$ cat src/rtl/mmio_bus_unit.sv
// MEM-stage bus unit: routes loads/stores/ecalls to data memory or memory-mapped IO.
// Optional build macro MMIO_BTN_STICKY_EN turns the button into a sticky, read-to-clear flag.
module mmio_bus_unit #(
  parameter logic [31:0] IO_BASE       = 32'hFFFF_FF00,
  parameter int          MEM_LAT       = 2,
  parameter int          SW_W          = 12,
  parameter int          LED_W         = 16,
  parameter logic [11:0] EOP_PRINT_INT = 12'd1,
  parameter logic [11:0] EOP_READ_INT  = 12'd5
) (
  input  logic             clk,
  input  logic             rst,
  input  logic             req_read,
  input  logic             req_write,
  input  logic [31:0]      req_addr,
  input  logic [31:0]      req_wdata,
  input  logic             ecall_read,
  input  logic             ecall_write,
  input  logic [11:0]      ecall_op,
  input  logic [31:0]      ecall_a0,
  output logic             stall,
  output logic             rsp_valid,
  output logic [31:0]      rsp_data,
  output logic             mem_en,
  output logic             mem_we,
  output logic [31:0]      mem_addr,
  output logic [31:0]      mem_wdata,
  input  logic [31:0]      mem_rdata,
  input  logic [SW_W-1:0]  switch_in,
  input  logic             btn_in,
  input  logic             key_valid,
  input  logic [3:0]       key_code,
  output logic [LED_W-1:0] led_out,
  output logic [31:0]      seg_out,
  output logic             io_err,
  output logic [1:0]       dbg_state
);

  // Handshake: a request is taken in the one IDLE cycle it is seen; the MEM stage must
  // hold it while stall=1, and rsp_valid marks the single cycle rsp_data is write-back data.
  typedef enum logic [1:0] {IDLE = 2'd0, MEM_WAIT = 2'd1, RESP = 2'd2} state_t;

  localparam logic [2:0] LAST_CNT = 3'(MEM_LAT - 1);

  state_t      state, state_next;
  logic [2:0]  cnt;
  logic        key_ready;
  logic [3:0]  key_reg;
  logic        btn_s1, btn_s2;
  logic        btn_bit;
  logic        is_io, idle, mapped;
  logic [7:0]  off;
  logic        mem_rd, io_rd, ec_rd, mem_wr, io_wr, ec_wr;
  logic        key_rd, btn_rd, mem_done;
  logic [31:0] io_rdata;
  logic        unused_a0;

  assign unused_a0 = ^ecall_a0[31:LED_W];

  assign is_io  = (req_addr[31:8] == IO_BASE[31:8]);
  assign off    = req_addr[7:0];
  assign idle   = (state == IDLE);
  assign mem_rd = idle & req_read & ~is_io;
  assign io_rd  = idle & req_read & is_io;
  assign ec_rd  = idle & ecall_read & (ecall_op == EOP_READ_INT);
  assign mem_wr = idle & req_write & ~is_io;
  assign io_wr  = idle & req_write & is_io;
  assign ec_wr  = idle & ecall_write & (ecall_op == EOP_PRINT_INT);
  assign key_rd = io_rd & (off == 8'h08);
  assign btn_rd = io_rd & (off == 8'h04);

  // Memory read data is sampled on the edge that closes the last wait cycle.
  assign mem_done = (MEM_LAT == 1) ? mem_rd : ((state == MEM_WAIT) && (cnt == LAST_CNT));

  assign stall     = mem_rd | io_rd | ec_rd | (state == MEM_WAIT);
  assign rsp_valid = (state == RESP);
  assign mem_en    = mem_rd | mem_wr;
  assign mem_we    = mem_wr;
  assign mem_addr  = req_addr;
  assign mem_wdata = req_wdata;
  assign dbg_state = state;

  always_comb begin
    mapped   = 1'b1;
    io_rdata = 32'd0;
    case (off)
      8'h00:   io_rdata = {{(32-SW_W){1'b0}}, switch_in};
      8'h04:   io_rdata = {31'd0, btn_bit};
      8'h08:   io_rdata = {27'd0, key_ready, key_reg};
      8'h10:   io_rdata = 32'd0;
      8'h14:   io_rdata = 32'd0;
      8'h18:   io_rdata = {30'd0, key_ready, btn_bit};
      default: mapped = 1'b0;
    endcase
  end

  always_comb begin
    state_next = state;
    case (state)
      IDLE: begin
        if (mem_rd)              state_next = (MEM_LAT == 1) ? RESP : MEM_WAIT;
        else if (io_rd || ec_rd) state_next = RESP;
      end
      MEM_WAIT: if (cnt == LAST_CNT) state_next = RESP;
      RESP:     state_next = IDLE;
      default:  state_next = IDLE;
    endcase
  end

  always_ff @(posedge clk or posedge rst) begin
    if (rst) begin
      state    <= IDLE;
      cnt      <= 3'd0;
      rsp_data <= 32'd0;
    end else begin
      state <= state_next;
      if (mem_rd)                 cnt <= 3'd1;
      else if (state == MEM_WAIT) cnt <= cnt + 3'd1;
      if (mem_done)               rsp_data <= mem_rdata;
      else if (io_rd)             rsp_data <= mapped ? io_rdata : 32'd0;
      else if (ec_rd)             rsp_data <= {{(32-SW_W){1'b0}}, switch_in};
    end
  end

  always_ff @(posedge clk or posedge rst) begin
    if (rst) begin
      led_out   <= '0;
      seg_out   <= 32'd0;
      io_err    <= 1'b0;
      key_reg   <= 4'd0;
      key_ready <= 1'b0;
      btn_s1    <= 1'b0;
      btn_s2    <= 1'b0;
    end else begin
      btn_s1 <= btn_in;
      btn_s2 <= btn_s1;
      if (io_wr && off == 8'h10) led_out <= req_wdata[LED_W-1:0];
      else if (ec_wr)            led_out <= ecall_a0[LED_W-1:0];
      if (io_wr && off == 8'h14) seg_out <= req_wdata;
      if ((io_rd || io_wr) && !mapped) io_err <= 1'b1;
      // A new key wins over a simultaneous read's clear, so the fresh code is not lost.
      if (key_valid) begin
        key_reg   <= key_code;
        key_ready <= 1'b1;
      end else if (key_rd) begin
        key_ready <= 1'b0;
      end
    end
  end

`ifdef MMIO_BTN_STICKY_EN
  logic btn_s3, btn_flag;
  assign btn_bit = btn_flag;

  always_ff @(posedge clk or posedge rst) begin
    if (rst) begin
      btn_s3   <= 1'b0;
      btn_flag <= 1'b0;
    end else begin
      btn_s3 <= btn_s2;
      if (btn_s2 && !btn_s3) btn_flag <= 1'b1;
      else if (btn_rd)       btn_flag <= 1'b0;
    end
  end
`else
  logic unused_btn_rd;
  assign unused_btn_rd = btn_rd;
  assign btn_bit       = btn_s2;
`endif

endmodule

$ cat config.mk
export PLATFORM = ihp-sg13g2
export DESIGN_NAME = mmio_bus_unit
export DESIGN_NICKNAME = d
export VERILOG_FILES = /design/src/rtl/mmio_bus_unit.sv
export SDC_FILE = /design/constraint.sdc
export NUM_CORES = 1
export LEC_CHECK = 0
export BUFFER_PORTS_ARGS = -buffer_cell sg13g2_buf_2
export CORE_MARGIN = 24
export CORE_UTILIZATION = 45
export CTS_CLUSTER_SIZE = 8
export DETAILED_ROUTE_END_ITERATION = 7
export HOLD_SLACK_MARGIN = 0.05
export PLACE_DENSITY = 0.82
export SYNTH_ARGS = -nofsm -noshare
export SYNTH_HDL_FRONTEND = slang
export SYNTH_SLANG_ARGS = --single-unit
$ cat constraint.sdc
create_clock -name clk -period 5.41 [get_ports clk]
set_clock_uncertainty 0.1 [all_clocks]
set_input_delay 1.082 -clock clk [delete_from_list [all_inputs] [get_ports clk]]
set_output_delay 1.082 -clock clk [all_outputs]
set_load 0.05 [all_outputs]
==> metrics.cfg, run 1 <==
[floorplan]
die_w_um = 183.9
io_pins = 315
core_um2 = 17970
nWellTaps = 0
num_rows = 35
initial_utilization = 0.4625
die_area_um2 = 33820
die_y_um = 183.9

[clocking]
numCtsBuffers = 17
cts-hold-fix-buffers = 0
cts_buffer_depth = 2
cts_resized = 0
cts_tree = built
cts_setup_buffers = 0
htreeDepth = 4
cts_root_buffer = buf_4
clk_latency_ns = 0.33
clkSinkCount = 93
clk_pin_slew_ns = 0.04

[logic_synthesis]
syn-num-nets = 598
yosys.area.top_type = dfrbpq_1
netlist_area_um2 = 8312
yosysSeqAreaShare = 0.5481
yosys.area_share.simple = 0.1207
netlist_instances = 434
ys_ff_latch = 93
muxShareOfSynthArea = 0.1528
synth_flop_cell = dfrbpq_1
synthXorXnorAreaFrac = 0.003493
syn_area_per_cell_um2 = 19.15
synth_compound_area_frac = 0.05958
synth_common_cells = 93 x dfrbpq_1, 72 x buf_1, 70 x mux2_1
ys_top_cells_by_area = dfrbpq_1 55%, mux2_1 15%, buf_1 6.3%, o21ai_1 3.3%, nand2_1 2.9%
yosysWarnings = 1
synth_comb_area_leader = multiplexers
yosysMostFrequentCell = dfrbpq_1
synth_top_area_frac = 0.5481
ys_types = 31

[timing]
drv_fanout = 1
tightest_slew_ns = 0.3550
maxSlewHeadroom = 0.8584
setup-tns-final_ns = 0
grt_setup_unrepaired = false
final_max_slew_viol_count = 0
timing.final.crit_share = 0.6072
fmax_mhz = 304.4
finalHoldViolCount = 0
whs_ns = 0.09655
setup_violations = 0
period_minus_slack_ns = 3.285

[outcome]
status = finished with violations
violations = fanout limit

[critical_path]
critPathLaunchType = input pin
cp-end-kind = output port
r2r_cells = 10
r2r-start = dbg_state[0]
worstSetupPathType = input pin to output port
r2r_setup_slack_ns = 3.18
timing.rr.end = rsp_data[22]
cp.arrival_ns = 2.10
crit_required_ns = 4.23
worst-path-max-fanout = 5

[grt]
grt_pass1_vias = 4295
overflow = 0
antenna_found_initial = 0
grt_util_all_layers = 0.09341
grt_pass1_wl_um = 34180
grt_max_degree = 17

[route]
dr_total_vias = 3931
detail_route.wl_per_cell_um = 34.36
metal3_wirelength_um = 10540
drt-metal2-wl_um = 13180
via_per_inst = 5.576
routed_wl_um = 24230
drc = 0
firstDrtPassIters = 4
drtAntennaViolNets = 0
metal4WireLength_um = 499
drtIter0Drc = 202

[cells_and_area]
seq_area_um2 = 4556
synthToLayoutAreaGrowth_pct = 30.89
insertedDiodeCount = 0
fill_cells = 929
drive_gt1_frac = 0.4610
stdcell_area_um2 = 10880
multi_input_area_um2 = 2798
reg_top3 = rsp_data: 32 flops, seg_out: 32 flops, led_out: 16 flops
nets = 868

[placement]
port_buffers = 298
gp_congestion = 0.6417
place_hpwl_um = 20760
dpl_cell_area_um2 = 10470

[worst_hold_path]
hold_depth = 0
worstHoldEndpoint = btn_bit
hold_path_class = flip-flop to flip-flop
hp-start = btn_s1

[power]
vdd_drop_max_mv = 1.678
leakagePower_nw = 519.6
p_total_w = 0.002245
powerDensity_nw_per_um2 = 206.3

[flow_run]
cap_viol_max_count = 0

cell type report:
class / instances / area share
clock buffers: 17 / 0.03602
clock inverters: 3 / 0.001501
inverters: 32 / 0.01601
multi-input cells: 229 / 0.2572
flip-flops and latches: 93 / 0.4188
repair buffers: 331 / 0.2705
worst max-delay path by stage:
stage,from,cells past startpoint,to,slack [ns]
after global routing,req_addr[14],7,mem_en,2.00
final,req_addr[14],7,mem_en,2.13
after CTS,req_addr[14],7,mem_en,2.11
after detailed placement,req_addr[14],7,mem_en,2.12
after floorplan,req_addr[14],5,mem_en,2.30
after global placement,req_addr[14],7,mem_en,2.18
placed cells by master (no fill, tap or decap), drive strengths merged, types with 3 or more instances in the layout:
| master | count |
|---|---|
| nand4 | 7 |
| nor3 | 9 |
| or2 | 3 |
| dfrbpq | 93 |
| a22oi | 3 |
| nor2b | 6 |
| nand3 | 6 |
| a21oi | 9 |
| a221oi | 4 |
| nand2 | 36 |
| and2 | 8 |
| buf | 348 |
| nand2b | 8 |
| nor2 | 12 |
| inv | 35 |
| o21ai | 30 |
| a21o | 4 |
| nor4 | 7 |
| mux2 | 70 |
worst max-delay path, stage by stage:
cell and delay, ns:
buf_2 0.06, nand4_1 0.15, nor4_2 0.28, nand2_2 0.16, nand3_1 0.15, nand2_1 0.07
buf_2 0.15
kinds of logic after synthesis:
group | Yosys count
buffers and inverters | 112
AND/OR/NAND/NOR | 107
flip-flops | 93
multiplexers | 70
AO/OA/AOI/OAI | 50
XOR/XNOR | 2
per-layer routing:
metal | global-route usage | share of wire
Metal2 | 0.2420 | 0.54
Metal3 | 0.1429 | 0.44
Metal4 | 0 | 0.021
Metal5 | 0 | 0
power breakdown:
part / switching [W] / internal [W]
clock: 0.000173 / 0.000224
sequential: 0.0000467 / 0.00111
combinational: 0.000474 / 0.000211
total: 0.000694 / 0.00155
per-stage QoR:
step	setup slack (ns)	std cells	util
finish	2.125	705	0.6054
global route	2.003	705	0.6054
CTS	2.114	705	0.6054
detailed placement	2.116	685	0.5826
global placement	2.184	685	0.5826
floorplan	2.302	434	-
Power figures use the tool's default switching activity.
==> run 2, diff against run 1 <==
Settings changed: CORE_UTILIZATION 45 to 41, PLACE_DENSITY 0.82 to 0.79.
Clock period 5.41 ns to 3.01 ns, I/O delays scaled along.
==> metrics.cfg, run 2 (same netlist as run 1, synthesis figures left out) <==
[grt]
grt_max_degree = 17  ; unchanged
antenna_found_initial = 0  ; unchanged
grt_pass1_vias = 4225  ; -1.6%
grt_util_all_layers = 0.08530  ; -0.008117
grt_pass1_wl_um = 33830  ; -1.0%
overflow = 0  ; unchanged

[placement]
place_hpwl_um = 20370  ; -1.9%
numPlacedInstances = 690  ; +0.73%
gp_congestion = 0.6680  ; +4.1%
port_buffers = 298  ; unchanged
pre_cts_ws_ns = 0.4933  ; -1.623 ns

[cells_and_area]
layout_commonest_cell = buf_2
final_cell_count_no_fill = 710  ; +0.71%
postLayoutCoreUtil = 0.5675  ; -0.03787
insertedDiodeCount = 0  ; unchanged
mostFrequentLayoutCells = 300 x buf_2, 93 x dfrbpq_1, 70 x mux2_1
multi_input_area_um2 = 2798  ; unchanged
seq_area_um2 = 4556  ; unchanged
synthToLayoutAreaGrowth_pct = 35.67
drive_gt1_frac = 0.4606  ; about the same
nets = 873  ; +0.58%
fill_cells = 1037  ; +12%
reg_top3 = rsp_data: 32 flops, seg_out: 32 flops, led_out: 16 flops

[timing]
whs_ns = 0.1011  ; +0.004507 ns
maxSlewHeadroom = 0.7586  ; -0.09987
final_max_slew_viol_count = 0  ; unchanged
drv_fanout = 1  ; unchanged
setup_ws_ns = 0.6907  ; -1.434 ns
timing.final.crit_share = 0.7705
tightest_slew_ns = 0.6054  ; +0.2504 ns
fmax_mhz = 431.2
setup-tns-final_ns = 0  ; unchanged
period_minus_slack_ns = 2.319
grt_setup_unrepaired = false
finalHoldViolCount = 0  ; unchanged
setup_violations = 0  ; unchanged

[route]
routed_wl_um = 23790  ; -1.8%
metal3_wirelength_um = 11180  ; +6.1%
metal4WireLength_um = 638  ; +28%
detail_route.wl_per_cell_um = 33.50  ; -2.5%
drc = 0  ; unchanged
via_per_inst = 5.568  ; -0.15%
dr_total_vias = 3953  ; +0.56%
drt-metal2-wl_um = 11960  ; -9.3%
firstDrtPassIters = 4  ; unchanged
drtAntennaViolNets = 0  ; unchanged
drtIter0Drc = 277  ; +37%

[clocking]
htreeDepth = 4  ; unchanged
cts-hold-fix-buffers = 0  ; unchanged
cts_resized = 0  ; unchanged
clkSinkCount = 93  ; unchanged
clk_latency_ns = 0.29  ; -0.04 ns
cts_root_buffer = buf_8
numCtsBuffers = 17  ; unchanged
cts_setup_buffers = 0  ; unchanged
clk_pin_slew_ns = 0.03  ; about the same
cts_buffer_depth = 2  ; unchanged
cts_tree = built

[power]
leakagePower_nw = 625.1  ; +20%
vdd_drop_max_mv = 4.009  ; +140%
powerDensity_nw_per_um2 = 398.1  ; +93%

[critical_path]
cp-end-kind = output port
crit_required_ns = 2.31  ; -1.92 ns
critPathLaunchType = input pin
cp.arrival_ns = 1.62  ; -0.48 ns
worst-path-max-fanout = 5  ; unchanged
worstSetupPathType = input pin to output port
r2r_cells = 6  ; -4

[floorplan]
die_y_um = 190.4  ; +3.5%
io_pins = 315  ; unchanged
initial_utilization = 0.4183  ; -0.04421
die_area_um2 = 36240  ; +7.2%
nWellTaps = 0  ; unchanged
die_w_um = 190.4  ; +3.5%
num_rows = 37  ; +5.7%
core_um2 = 19870  ; +11%

[worst_hold_path]
hold_depth = 0  ; unchanged
hold_path_class = flip-flop to flip-flop

[outcome]
status = finished with violations
violations = fanout limit

[flow_run]
cap_viol_max_count = 0  ; unchanged

run 2: cell count changes in the layout (fill, tap and decap cells not counted), sizes merged:
cell,previous run,this run
buf,348,353
run 2: final cells by class:
type | instances | share of cell area
sequential | 93 | 0.4040
multi-input combinational | 229 | 0.2481
inverter | 32 | 0.01545
clock buffer | 17 | 0.06645
clock inverter | 3 | 0.001448
timing repair buffer | 336 | 0.2645
run 2: power breakdown:
group / total [W] / switching (W) / internal, W
Clock: 0.00116 / 0.000366 / 0.000797
Sequential: 0.00209 / 0.0000835 / 0.00201
Combinational: 0.00123 / 0.000854 / 0.000381
Total: 0.00449 / 0.00130 / 0.00319
run 2: path summary, 6_finish.rpt:
path | from | endpoint | slack [ns]
worst max-delay path | req_addr[14] | mem_en | 0.69
worst min-delay path | btn_s1 | btn_bit | 0.10
worst max register to register | dbg_state[0] | led_out[11] | 1.07
worst min register to register | btn_s1 | btn_bit | 0.10
max in group asynchronous | rst | seg_out[0] | 1.56
min in group asynchronous | rst | led_out[9] | 0.69
run 2: metal layers:
metal | vias up | global-route usage | part of all wire
Metal5 | - | 0 | 0.00042
Metal4 | 3 | 0.0009849 | 0.027
Metal3 | 92 | 0.1400 | 0.47
Metal2 | 1829 | 0.2076 | 0.50
Metal1 | 2029 | - | -
run 2: worst max-delay path, cell delays in order:
cell and delay (ns):
buf_2 0.06, nand4_1 0.15, nor4_2 0.28, nand2_2 0.15, nand3_1 0.14, nand2_1 0.07
buf_2 0.15
run 2: through the flow:
stage | power [W] | instance area [µm²]
after floorplan | 0.002928 | 8312
after global placement | 0.003307 | 10510
after detailed placement | 0.003341 | 10510
after CTS | 0.004517 | 11280
after global routing | 0.004656 | 11280
final | 0.004490 | 11280
==> run 3, diff against run 2 <==
Clock period 3.01 ns to 2 ns, I/O delays scaled along.
==> metrics.cfg, run 3 (same netlist as run 1, synthesis figures left out) <==
[timing]
setup-tns-final_ns = 0  ; unchanged
fmax_mhz = 537.0
finalHoldViolCount = 0  ; unchanged
whs_ns = 0.09566  ; -0.005401 ns
setup_violations = 0  ; unchanged
grt_setup_unrepaired = false
tightest_slew_ns = 0.3155  ; -0.2898 ns
timing.final.crit_share = 0.9311
drv_fanout = 1  ; unchanged
final_max_slew_viol_count = 0  ; unchanged
maxSlewHeadroom = 0.8742  ; +0.1156
period_minus_slack_ns = 1.862

[worst_hold_path]
hp-start = btn_in
hold_depth = 1  ; +1
hold_path_class = input pin to flip-flop

[power]
leakagePower_nw = 616.5  ; -1.4%
vdd_drop_max_mv = 7.957  ; +98%
powerDensity_nw_per_um2 = 596.1  ; +50%

[critical_path]
r2r-start = dbg_state[0]
cp.arrival_ns = 1.36  ; -0.26 ns
crit_required_ns = 1.50  ; -0.81 ns
worst-path-max-fanout = 8  ; +3
cp_slowest_stage_delay_ns = 0.24  ; -0.04 ns
worstSetupPathType = flip-flop to output port
r2r_cells = 7  ; +1
critPathLaunchType = flip-flop
crit_path_top_delay_cell = dfrbpq_1
cp-end-kind = output port
startpoint = dbg_state[0]
cp_cell_sequence = or2_1 -> or4_1 -> or3_1 -> nand2_1 -> buf_2

[floorplan]
initial_utilization = 0.4183  ; unchanged
die_area_um2 = 36240  ; unchanged
core_um2 = 19870  ; unchanged
die_w_um = 190.4  ; unchanged
nWellTaps = 0  ; unchanged
io_pins = 315  ; unchanged
die_y_um = 190.4  ; unchanged
num_rows = 37  ; unchanged

[placement]
port_buffers = 298  ; unchanged
place_hpwl_um = 20880  ; +2.5%
gp_congestion = 0.6578  ; -1.5%

[grt]
grt_util_all_layers = 0.08872  ; +0.003425
overflow = 0  ; unchanged
grt_max_degree = 17  ; unchanged
grt_pass1_vias = 4315  ; +2.1%
grt_pass1_wl_um = 35030  ; +3.6%
antenna_found_initial = 0  ; unchanged

[route]
drc = 0  ; unchanged
dr_total_vias = 4001  ; +1.2%
firstDrtPassIters = 4  ; unchanged
routed_wl_um = 24480  ; +2.9%
detail_route.wl_per_cell_um = 34.29  ; +2.3%
drtAntennaViolNets = 0  ; unchanged
via_per_inst = 5.604  ; +0.65%
drtIter0Drc = 237  ; -14%

[cells_and_area]
seq_area_um2 = 4556  ; unchanged
layout_commonest_cell = buf_2
fill_cells = 1073  ; +3.5%
multi_input_area_um2 = 2798  ; unchanged
drive_gt1_frac = 0.4720  ; +0.01143
insertedDiodeCount = 0  ; unchanged
mostFrequentLayoutCells = 305 x buf_2, 93 x dfrbpq_1, 70 x mux2_1
reg_top3 = rsp_data: 32 flops, seg_out: 32 flops, led_out: 16 flops
nets = 877  ; +0.46%
synthToLayoutAreaGrowth_pct = 36.93

[clocking]
cts_setup_buffers = 0  ; unchanged
clk_latency_ns = 0.29  ; about the same
cts-hold-fix-buffers = 0  ; unchanged
cts_root_buffer = buf_8
clkSinkCount = 93  ; unchanged
cts_tree = built
cts_buffer_depth = 2  ; unchanged
htreeDepth = 4  ; unchanged
numCtsBuffers = 17  ; unchanged
clk_pin_slew_ns = 0.03  ; about the same
cts_resized = 0  ; unchanged

[flow_run]
cap_viol_max_count = 0  ; unchanged

[outcome]
violations = fanout limit
status = finished with violations

## run 3: report_power, final
group | internal, W | total [W] | switching, W
Combinational | 0.000581 | 0.00188 | 0.00130
Clock | 0.00120 | 0.00176 | 0.000556
Sequential | 0.00302 | 0.00315 | 0.000128
## run 3: per-stage QoR
stage | setup slack, ns | power (W) | area (µm²) | utilization | instances
final | 0.1379 | 0.006784 | 11380 | 0.5728 | 714
after global routing | 0.03115 | 0.007046 | 11380 | 0.5728 | 714
after CTS | 0.1291 | 0.006811 | 11380 | 0.5728 | 714
after detailed placement | 0.004891 | 0.005047 | 10620 | 0.5342 | 694
after global placement | 0.06117 | 0.004986 | 10620 | 0.5342 | 694
after floorplan | 0.2555 | 0.004400 | 8314 | - | 434
## run 3: worst paths after layout
| path | end | slack (ns) |
|---|---|---|
| worst max-delay path | stall | 0.14 |
| worst min-delay path | btn_s1 | 0.1 |
| worst max register to register | rsp_data[24] | 0.30 |
| worst min register to register | btn_bit | 0.1 |
| max in group asynchronous | rsp_data[9] | 0.93 |
| min in group asynchronous | seg_out[19] | 0.31 |
## run 3: cell type report
| cell class | count | area share |
|---|---|---|
| Inverter | 32 | 0.01546 |
| Clock buffer | 17 | 0.06584 |
| Multi-Input combinational cell | 229 | 0.2458 |
| Sequential cell | 93 | 0.4003 |
| Timing Repair Buffer | 340 | 0.2712 |
| Clock inverter | 3 | 0.001435 |
## run 3: critical path: cells and delay by family (launching register included)
family / cells / cell delay (ns)
and+or+nand+nor: 4 / 0.69
DFF: 1 / 0.24
buffers and inverters: 1 / 0.15
## run 3: routing by layer
layer   up-vias  wire, µm  part of all wire  global-route usage
Metal2     1902     13370              0.55              0.2271
Metal3       62     10730              0.44              0.1366
Metal1     2037         -                 -                   -
Metal4        0       387             0.016            0.001354
Metal5        -         0                 0                   0
